[src/rtl/pe3_feeder.sv]
// Feeds a 3-row PE array: serial 3x3 kernel load, then skewed row issue per accepted window.
// Optional build macro PE3_FEEDER_OUTREG_EN adds one register stage on out_valid/out_data.
module pe3_feeder #(
  parameter int EXPONENT = 8,
  parameter int MANTISSA = 23,
  parameter int ROW_LAT  = 4
) (
  input  logic                                   clk,
  input  logic                                   rst_n,
  input  logic                                   ker_valid,
  input  logic [EXPONENT+MANTISSA:0]             ker_data,
  output logic                                   ker_ready,
  input  logic                                   ker_reload,
  input  logic                                   win_valid,
  input  logic [9*(1+EXPONENT+MANTISSA)-1:0]     win_data,
  output logic                                   win_ready,
  output logic                                   pe3_array0_valid,
  output logic [3*(1+EXPONENT+MANTISSA)-1:0]     pe3_array0_data3,
  output logic [3*(1+EXPONENT+MANTISSA)-1:0]     pe3_array0_ker3,
  output logic                                   pe3_array1_valid,
  output logic [3*(1+EXPONENT+MANTISSA)-1:0]     pe3_array1_data3,
  output logic [3*(1+EXPONENT+MANTISSA)-1:0]     pe3_array1_ker3,
  output logic                                   pe3_array2_valid,
  output logic [3*(1+EXPONENT+MANTISSA)-1:0]     pe3_array2_data3,
  output logic [3*(1+EXPONENT+MANTISSA)-1:0]     pe3_array2_ker3,
  input  logic [EXPONENT+MANTISSA:0]             pe3_o,
  output logic                                   out_valid,
  output logic [EXPONENT+MANTISSA:0]             out_data,
  output logic                                   busy
);

  localparam int W  = 1 + EXPONENT + MANTISSA;
  localparam int L1 = ROW_LAT;
  localparam int L2 = 2 * ROW_LAT;
  localparam int CW = $clog2(3 * ROW_LAT + 4) + 1;
  localparam logic [CW-1:0] CNT_ONE  = CW'(1);
  localparam logic [CW-1:0] CNT_ZERO = CW'(0);

  typedef enum logic [1:0] {
    ST_LOAD  = 2'd0,
    ST_RUN   = 2'd1,
    ST_DRAIN = 2'd2
  } state_t;

  state_t          state_r;
  state_t          state_s;
  logic [3:0]      kcnt_r;
  logic [1:0]      kr_s;
  logic [1:0]      kc_s;
  logic            ker_fire_s;
  logic            win_fire_s;
  logic            strobe_s;
  logic [CW-1:0]   cnt_r;
  logic [CW-1:0]   cnt_s;
  logic [3*W-1:0]  ker_row_r [3];

  logic            v1_line_r [L1];
  logic [3*W-1:0]  d1_line_r [L1];
  logic            v2_line_r [L2];
  logic [3*W-1:0]  d2_line_r [L2];
  logic            vo_line_r [L1];

  assign ker_fire_s = ker_valid && (state_r == ST_LOAD);
  assign win_fire_s = win_valid && (state_r == ST_RUN) && !ker_reload;
  assign kr_s       = 2'(kcnt_r / 4'd3);
  assign kc_s       = 2'(kcnt_r % 4'd3);

  assign pe3_array0_ker3 = ker_row_r[0];
  assign pe3_array1_ker3 = ker_row_r[1];
  assign pe3_array2_ker3 = ker_row_r[2];

  // Next-state and handshake readiness
  always_comb begin
    state_s   = state_r;
    ker_ready = 1'b0;
    win_ready = 1'b0;
    case (state_r)
      ST_LOAD: begin
        ker_ready = 1'b1;
        if (ker_fire_s && (kcnt_r == 4'd8)) begin
          state_s = ST_RUN;
        end else begin
          state_s = ST_LOAD;
        end
      end
      ST_RUN: begin
        win_ready = !ker_reload;
        if (ker_reload) begin
          state_s = ST_DRAIN;
        end else begin
          state_s = ST_RUN;
        end
      end
      ST_DRAIN: begin
        if (cnt_r == CNT_ZERO) begin
          state_s = ST_LOAD;
        end else begin
          state_s = ST_DRAIN;
        end
      end
      default: begin
        state_s = ST_LOAD;
      end
    endcase
  end

  // In-flight count; simultaneous accept and retire cancel out
  always_comb begin
    cnt_s = cnt_r;
    if (win_fire_s && !strobe_s) begin
      cnt_s = cnt_r + CNT_ONE;
    end else if (!win_fire_s && strobe_s) begin
      cnt_s = cnt_r - CNT_ONE;
    end else begin
      cnt_s = cnt_r;
    end
  end

  // State, counters and busy flag
  always_ff @(posedge clk or negedge rst_n) begin
    if (!rst_n) begin
      state_r <= ST_LOAD;
      cnt_r   <= CNT_ZERO;
      busy    <= 1'b0;
    end else begin
      state_r <= state_s;
      cnt_r   <= cnt_s;
      busy    <= (cnt_s != CNT_ZERO);
    end
  end

  // Kernel word capture; row k/3, slot k%3
  always_ff @(posedge clk or negedge rst_n) begin
    if (!rst_n) begin
      kcnt_r <= 4'd0;
      for (int r = 0; r < 3; r++) begin
        ker_row_r[r] <= {(3*W){1'b0}};
      end
    end else if (ker_fire_s) begin
      ker_row_r[kr_s][kc_s*W +: W] <= ker_data;
      kcnt_r <= (kcnt_r == 4'd8) ? 4'd0 : kcnt_r + 4'd1;
    end else begin
      kcnt_r <= kcnt_r;
    end
  end

  // Row 0 issues directly; rows 1 and 2 ride delay lines of ROW_LAT and 2*ROW_LAT
  always_ff @(posedge clk or negedge rst_n) begin
    if (!rst_n) begin
      for (int i = 0; i < L1; i++) begin
        v1_line_r[i] <= 1'b0;
        d1_line_r[i] <= {(3*W){1'b0}};
        vo_line_r[i] <= 1'b0;
      end
      for (int i = 0; i < L2; i++) begin
        v2_line_r[i] <= 1'b0;
        d2_line_r[i] <= {(3*W){1'b0}};
      end
    end else begin
      v1_line_r[0] <= win_fire_s;
      v2_line_r[0] <= win_fire_s;
      vo_line_r[0] <= pe3_array2_valid;
      if (win_fire_s) begin
        d1_line_r[0] <= win_data[3*W +: 3*W];
        d2_line_r[0] <= win_data[6*W +: 3*W];
      end else begin
        d1_line_r[0] <= d1_line_r[0];
        d2_line_r[0] <= d2_line_r[0];
      end
      for (int i = 1; i < L1; i++) begin
        v1_line_r[i] <= v1_line_r[i-1];
        d1_line_r[i] <= d1_line_r[i-1];
        vo_line_r[i] <= vo_line_r[i-1];
      end
      for (int i = 1; i < L2; i++) begin
        v2_line_r[i] <= v2_line_r[i-1];
        d2_line_r[i] <= d2_line_r[i-1];
      end
    end
  end

  // Array-facing registers; data3 holds the last issued row between valids
  always_ff @(posedge clk or negedge rst_n) begin
    if (!rst_n) begin
      pe3_array0_valid <= 1'b0;
      pe3_array1_valid <= 1'b0;
      pe3_array2_valid <= 1'b0;
      pe3_array0_data3 <= {(3*W){1'b0}};
      pe3_array1_data3 <= {(3*W){1'b0}};
      pe3_array2_data3 <= {(3*W){1'b0}};
    end else begin
      pe3_array0_valid <= win_fire_s;
      pe3_array1_valid <= v1_line_r[L1-1];
      pe3_array2_valid <= v2_line_r[L2-1];
      if (win_fire_s) begin
        pe3_array0_data3 <= win_data[0 +: 3*W];
      end else begin
        pe3_array0_data3 <= pe3_array0_data3;
      end
      if (v1_line_r[L1-1]) begin
        pe3_array1_data3 <= d1_line_r[L1-1];
      end else begin
        pe3_array1_data3 <= pe3_array1_data3;
      end
      if (v2_line_r[L2-1]) begin
        pe3_array2_data3 <= d2_line_r[L2-1];
      end else begin
        pe3_array2_data3 <= pe3_array2_data3;
      end
    end
  end

`ifdef PE3_FEEDER_OUTREG_EN
  // Registered result strobe; retirement counts on this delayed strobe
  always_ff @(posedge clk or negedge rst_n) begin
    if (!rst_n) begin
      out_valid <= 1'b0;
      out_data  <= {W{1'b0}};
    end else begin
      out_valid <= vo_line_r[L1-1];
      if (vo_line_r[L1-1]) begin
        out_data <= pe3_o;
      end else begin
        out_data <= out_data;
      end
    end
  end
  assign strobe_s = out_valid;
`else
  assign out_valid = vo_line_r[L1-1];
  assign out_data  = vo_line_r[L1-1] ? pe3_o : {W{1'b0}};
  assign strobe_s  = vo_line_r[L1-1];
`endif

endmodule

[config.mk]
export PLATFORM = ihp-sg13g2
export DESIGN_NAME = pe3_feeder
export DESIGN_NICKNAME = d
export VERILOG_FILES = /design/src/rtl/pe3_feeder.sv
export SDC_FILE = /design/constraint.sdc
export NUM_CORES = 2
export LEC_CHECK = 0
export ABC_AREA = 1
export BUFFER_PORTS_ARGS = -buffer_cell sg13g2_buf_2
export CAP_MARGIN = 20
export CORE_ASPECT_RATIO = 1.25
export CORE_MARGIN = 35
export CORE_UTILIZATION = 54
export DETAILED_ROUTE_END_ITERATION = 12
export GPL_TIMING_DRIVEN = 0
export PLACE_DENSITY = 0.81
export SYNTH_ARGS = -nofsm -noshare
export SYNTH_HDL_FRONTEND = slang
export SYNTH_SLANG_ARGS = --single-unit
[constraint.sdc]
create_clock -name clk -period 1.45 [get_ports clk]
set_input_delay 0.29 -clock clk [delete_from_list [all_inputs] [get_ports clk]]
set_output_delay 0.29 -clock clk [all_outputs]
set_load 0.05 [all_outputs]
---- Word-level counts from Yosys, hierarchy flattened ----
Cells that the tools add are included.
cells by class
  reductions and logical operators ........ 13
  muxes and demuxes ....................... 13
  $add $sub $neg .......................... 4
  equal/unequal tests ..................... 3
  bitwise logic cells ..................... 1
  $lt $le $gt $ge ......................... 2
  shift-type cells ........................ 2
  divide/modulo/power cells ............... 2
operators with widths
  operator                  number
  $bwmux 288                1
  $demux 96 s2              1
  $mux 96                   1
  $shift 32x34->96 const A  1
  $shiftx 32x34->96         1
  $neg 7->34                1
  $mux 32                   1
  $mux 5                    2
  $logic_and 1x1->1         7
  $pmux 2 s3                1
  $add 5x1->5 const B       1
  $logic_not 5->1           1
  $reduce_bool 5->1         1
  $sub 5x1->5 const B       1
  $add 4x1->4 const B       1
  $div 4x2->4 const B       1
  $eq 4x4->1 const B        1
  $mod 4x2->4 const B       1
  $mux 2                    2
  $mux 4                    1
  $ge 3x3->1 const B        1
  $logic_not 1->1           3
  $lt 3x1->1 const B        1
  $mux 1                    3
  other kinds (4)           4
storage, ports and cells
  logic and storage cells ................. 75
  flip-flop bits (word level) ............. 1753

---- Depth between registers and ports, before layout ----
  word-level depth ........................ 8
  gate-level depth with buffers ........... 14

---- Worst setup path after synthesis ----
OpenSTA, ideal clock, no wires.
  path kind ............................... reg2reg
  start ................................... reg state_r[1]
  end ..................................... reg ker_row_r (netlist bit pe3_array0_ker3[10])
  path buffers ............................ 4
  slack ................................... 0.130 ns
  stages on the path, launching flop included .. 13
  arrival ................................. 1.201 ns
  data required time ...................... 1.331 ns
  period minus slack after synthesis ...... 1.320 ns
  path through ............................ dfrbpq_1 -> buf_8 -> nor2_2 -> nand2_2 -> nor2_2 -> inv_2 -> nor2_2 -> buf_8 -> nand3_1 -> buf_4 -> buf_16 -> nand2_2 -> nand2_2
on the way
  word-level cells in the longest chain between the ends .. 2
ends and longest elaborated chain
  what                             line  text
  from (decl)                      45    state_t state_r;
  from (signal assigned)           126   state_r <= state_s;
  $logic_not 2->1                  63    assign ker_fire_s = ker_valid && (state_r == ST_LOAD);
  $logic_and 1x1->1                63
  to (signal, indexed assignment)  137   ker_row_r[r] <= {(3*W){1'b0}};
  to (signal, indexed assignment)  140   ker_row_r[kr_s][kc_s*W +: W] <= ker_data;
  to (decl)                        55    logic [3*W-1:0] ker_row_r [3];
No other way between the ends.
A chain may end at the register's enable or synchronous reset.

==> flow_summary.json <==
{
  "cts_made_buffers": 269,
  "syn_to_final_growth_pct": 32.1,
  "synth-seq-cells": 1753,
  "synthDistinctLibCells": 25,
  "min_path_type": "input port to flip-flop",
  "synthTopCellsByArea": "dfrbpq_1, mux2_1, o21ai_1, nand2_1, buf_8",
  "max_slew_margin_pct": 86.0,
  "drv_cap": 0,
  "io_buffers": 971,
  "fin_crit_ns": 1.56,
  "p_per_area_nw_per_um2": 1300,
  "start_util_pct": 54.6,
  "fp-row-count": 128,
  "dpl.cell_count": 4587,
  "gp_congestion": 0.673,
  "clk_latency_ns": 0.44,
  "hold_viol_final": 0,
  "fin_nets": 5566,
  "finalCritPeriodShare_pct": 108,
  "netlist_instances": 3183,
  "grt_pass1_vias": 36700,
  "wire_per_inst_um": 58.2,
  "r2r_end": "pe3_array1_ker3[73]",
  "global_route.overflow_total": 0,
  "fin_ws_ns": -0.115,
  "cts_tree": "done",
  "fin_cells": 5213,
  "netlist_top_cells_count": "dfrbpq_1, mux2_1, nand2_1, o21ai_1, inv_1",
  "drive_above_1_share_pct": 32.9,
  "drc_errors": 0,
  "slew_viol_final": 0,
  "r2r_start": "kcnt_r[2]",
  "cts-htree-levels": 5,
  "syn_area_um2": 103000,
  "hold_start": "win_data[193]",
  "syn_nets": 3540,
  "violations": "fanout limit, setup timing",
  "reg2reg_depth": 13,
  "seq_area_frac_synth_pct": 83.2,
  "arrival_ns": 1.83,
  "cts_root_buffer": "buf_16",
  "cp-start-kind": "input port",
  "finalSetupViolCount": 273,
  "clockBufferDepth": 4,
  "antenna_cells": 0,
  "synth_area_leader_cell": "dfrbpq_1",
  "reg2reg_slack_ns": -0.08,
  "dp_hpwl_um": 181000,
  "hold-path-cell-count": 2,
  "cp-startpoint": "rst_n",
  "crit_type": "input port to async pin",
  "finalClockSkew_ns": 0.0195,
  "dieArea_um2": 258000,
  "die_h_um": 559,
  "drtIter0Drc": 3891,
  "leakagePower_nw": 4880,
  "nFillCells": 5886,
  "synthFlopType": "dfrbpq_1",
  "synth_top_area_share_pct": 83.2,
  "routed_via_density": 7.35,
  "drv_fanout": 1,
  "vias": 38300,
  "wl_um": 303000,
  "dr.pass1.iters": 5,
  "cts_sinks": 1753,
  "cts.clk_slew.worst_paths_ns": 0.03,
  "critPathMaxFanout": 8,
  "worstMarginPinSlew_ns": 0.351,
  "grt_max_degree": 17,
  "io_pins": 972,
  "rsz0062_at_grt": "true",
  "antenna_found_initial": 5,
  "grt_usage_pct": 13.5,
  "syn_avg_cell_area_um2": 32.4,
  "yosysMostFrequentCell": "dfrbpq_1",
  "endpoint_kind": "async pin",
  "drt.antenna.violating_nets": 0,
  "finalCoreUtilization_pct": 72.1,
  "status": "finished, violations left",
  "core_um2": 189000,
  "min_to": "d2_line_r[673]",
  "grt_pass1_wl_um": 379000,
  "cp.required_ns": 1.71,
  "vdd_drop_max_mv": 20.1,
  "num_tap_cells": 0,
  "fmax_ghz": 0.639,
  "die_width_um": 461,
  "synth_warnings": 1
}
-- cell usage in the layout (no fill, tap or decap), types with 83 or more instances in the layout --
cell	count
buf_1	378
buf_16	333
buf_2	1040
buf_8	83
dfrbpq_1	1748
dlygate4sd3_1	295
mux2_1	480
nand2_1	219
nand2_2	163
o21ai_1	256
-- state kept, by name (all words and copies together) (netlist names), 2 cells and up --
signal,count
cnt_r,5
d1_line_r,384
d2_line_r,768
kcnt_r,4
pe3_array0_data3,96
pe3_array0_ker3,96
pe3_array1_data3,96
pe3_array1_ker3,96
pe3_array2_data3,96
pe3_array2_ker3,96
state_r,2
v2_line_r,7
vo_line_r,3
-- repair_timing --
action,4_1_cts,5_1_grt
pin swaps,15,19
resized for setup,272,272
hold buffers,279,16
hold endpoints to repair,282,16
gates cloned,0,0
setup buffers,28,37
setup endpoints to repair,708,396
-- worst max-delay path: stages --
cell	delay (ns)
buf_2	0.15
buf_2	0.21
buf_1	0.18
buf_1	0.19
buf_1	0.25
buf_1	0.30
buf_2	0.25
-- kinds of logic after synthesis --
| family | Yosys count | synth area share, % |
|---|---|---|
| multiplexers | 480 | 8.43 |
| AO/OA/AOI/OAI | 265 | 2.33 |
| XOR/XNOR | 4 | 0.0562 |
| buffers and inverters | 221 | 2.32 |
| flip-flops | 1753 | 83.2 |
| AND/OR/NAND/NOR | 460 | 3.69 |
-- stage by stage --
step,hold slack [ns],TNS (ns),area [um2],setup WS [ns],total power (W)
after floorplan,0.184,0,103000,0.130,0.115
after global placement,0.184,-,112000,-20.18,0.129
after detailed placement,0.184,-622.75,115000,-0.870,0.128
after CTS,0.000550,-0.910,134000,-0.0592,0.171
after global routing,-0.00287,-15.67,136000,-0.156,0.181
final,0.0872,-8.57,136000,-0.115,0.177
-- area by class of cell --
cell class	count	area, um2	share of cell area [%]
plain buffers	128	2320	1.70
clock buffers	274	12400	9.11
clock inverters	1	5.44	0.00399
inverters	84	548	0.402
multi-input cells	1209	15300	11.2
flip-flops and latches	1753	85900	63.0
repair buffers	1764	19800	14.6
-- worst max path at each step --
stage | to | cells after the start
5_1_grt | pe3_array1_ker3[11] | 13
3_5_place_dp | pe3_array2_data3[51] | 7
4_1_cts | out_data[9] | 6
3_3_place_gp | pe3_array2_ker3[76] | 1
2_1_floorplan | pe3_array0_ker3[10] | 12
6_report | d1_line_r[122] | 7
-- power by group --
group / internal, W / switching [W]
sequential: 0.0943 / 0.00648
combinational: 0.0117 / 0.0223
clock: 0.0275 / 0.0151
total: 0.133 / 0.0439
-- routing by layer --
metal / wire length (um) / up-vias / part of all wire [%] / global-route usage, %
Metal3: 123000 / 2567 / 40 / 20.1
Metal5: 2560 / - / 0.84 / 0.160
Metal2: 155000 / 19400 / 51 / 33.8
Metal4: 23700 / 143 / 7.8 / 1.27
Metal1: - / 16200 / - / -
(Power assumes the default switching activity.)
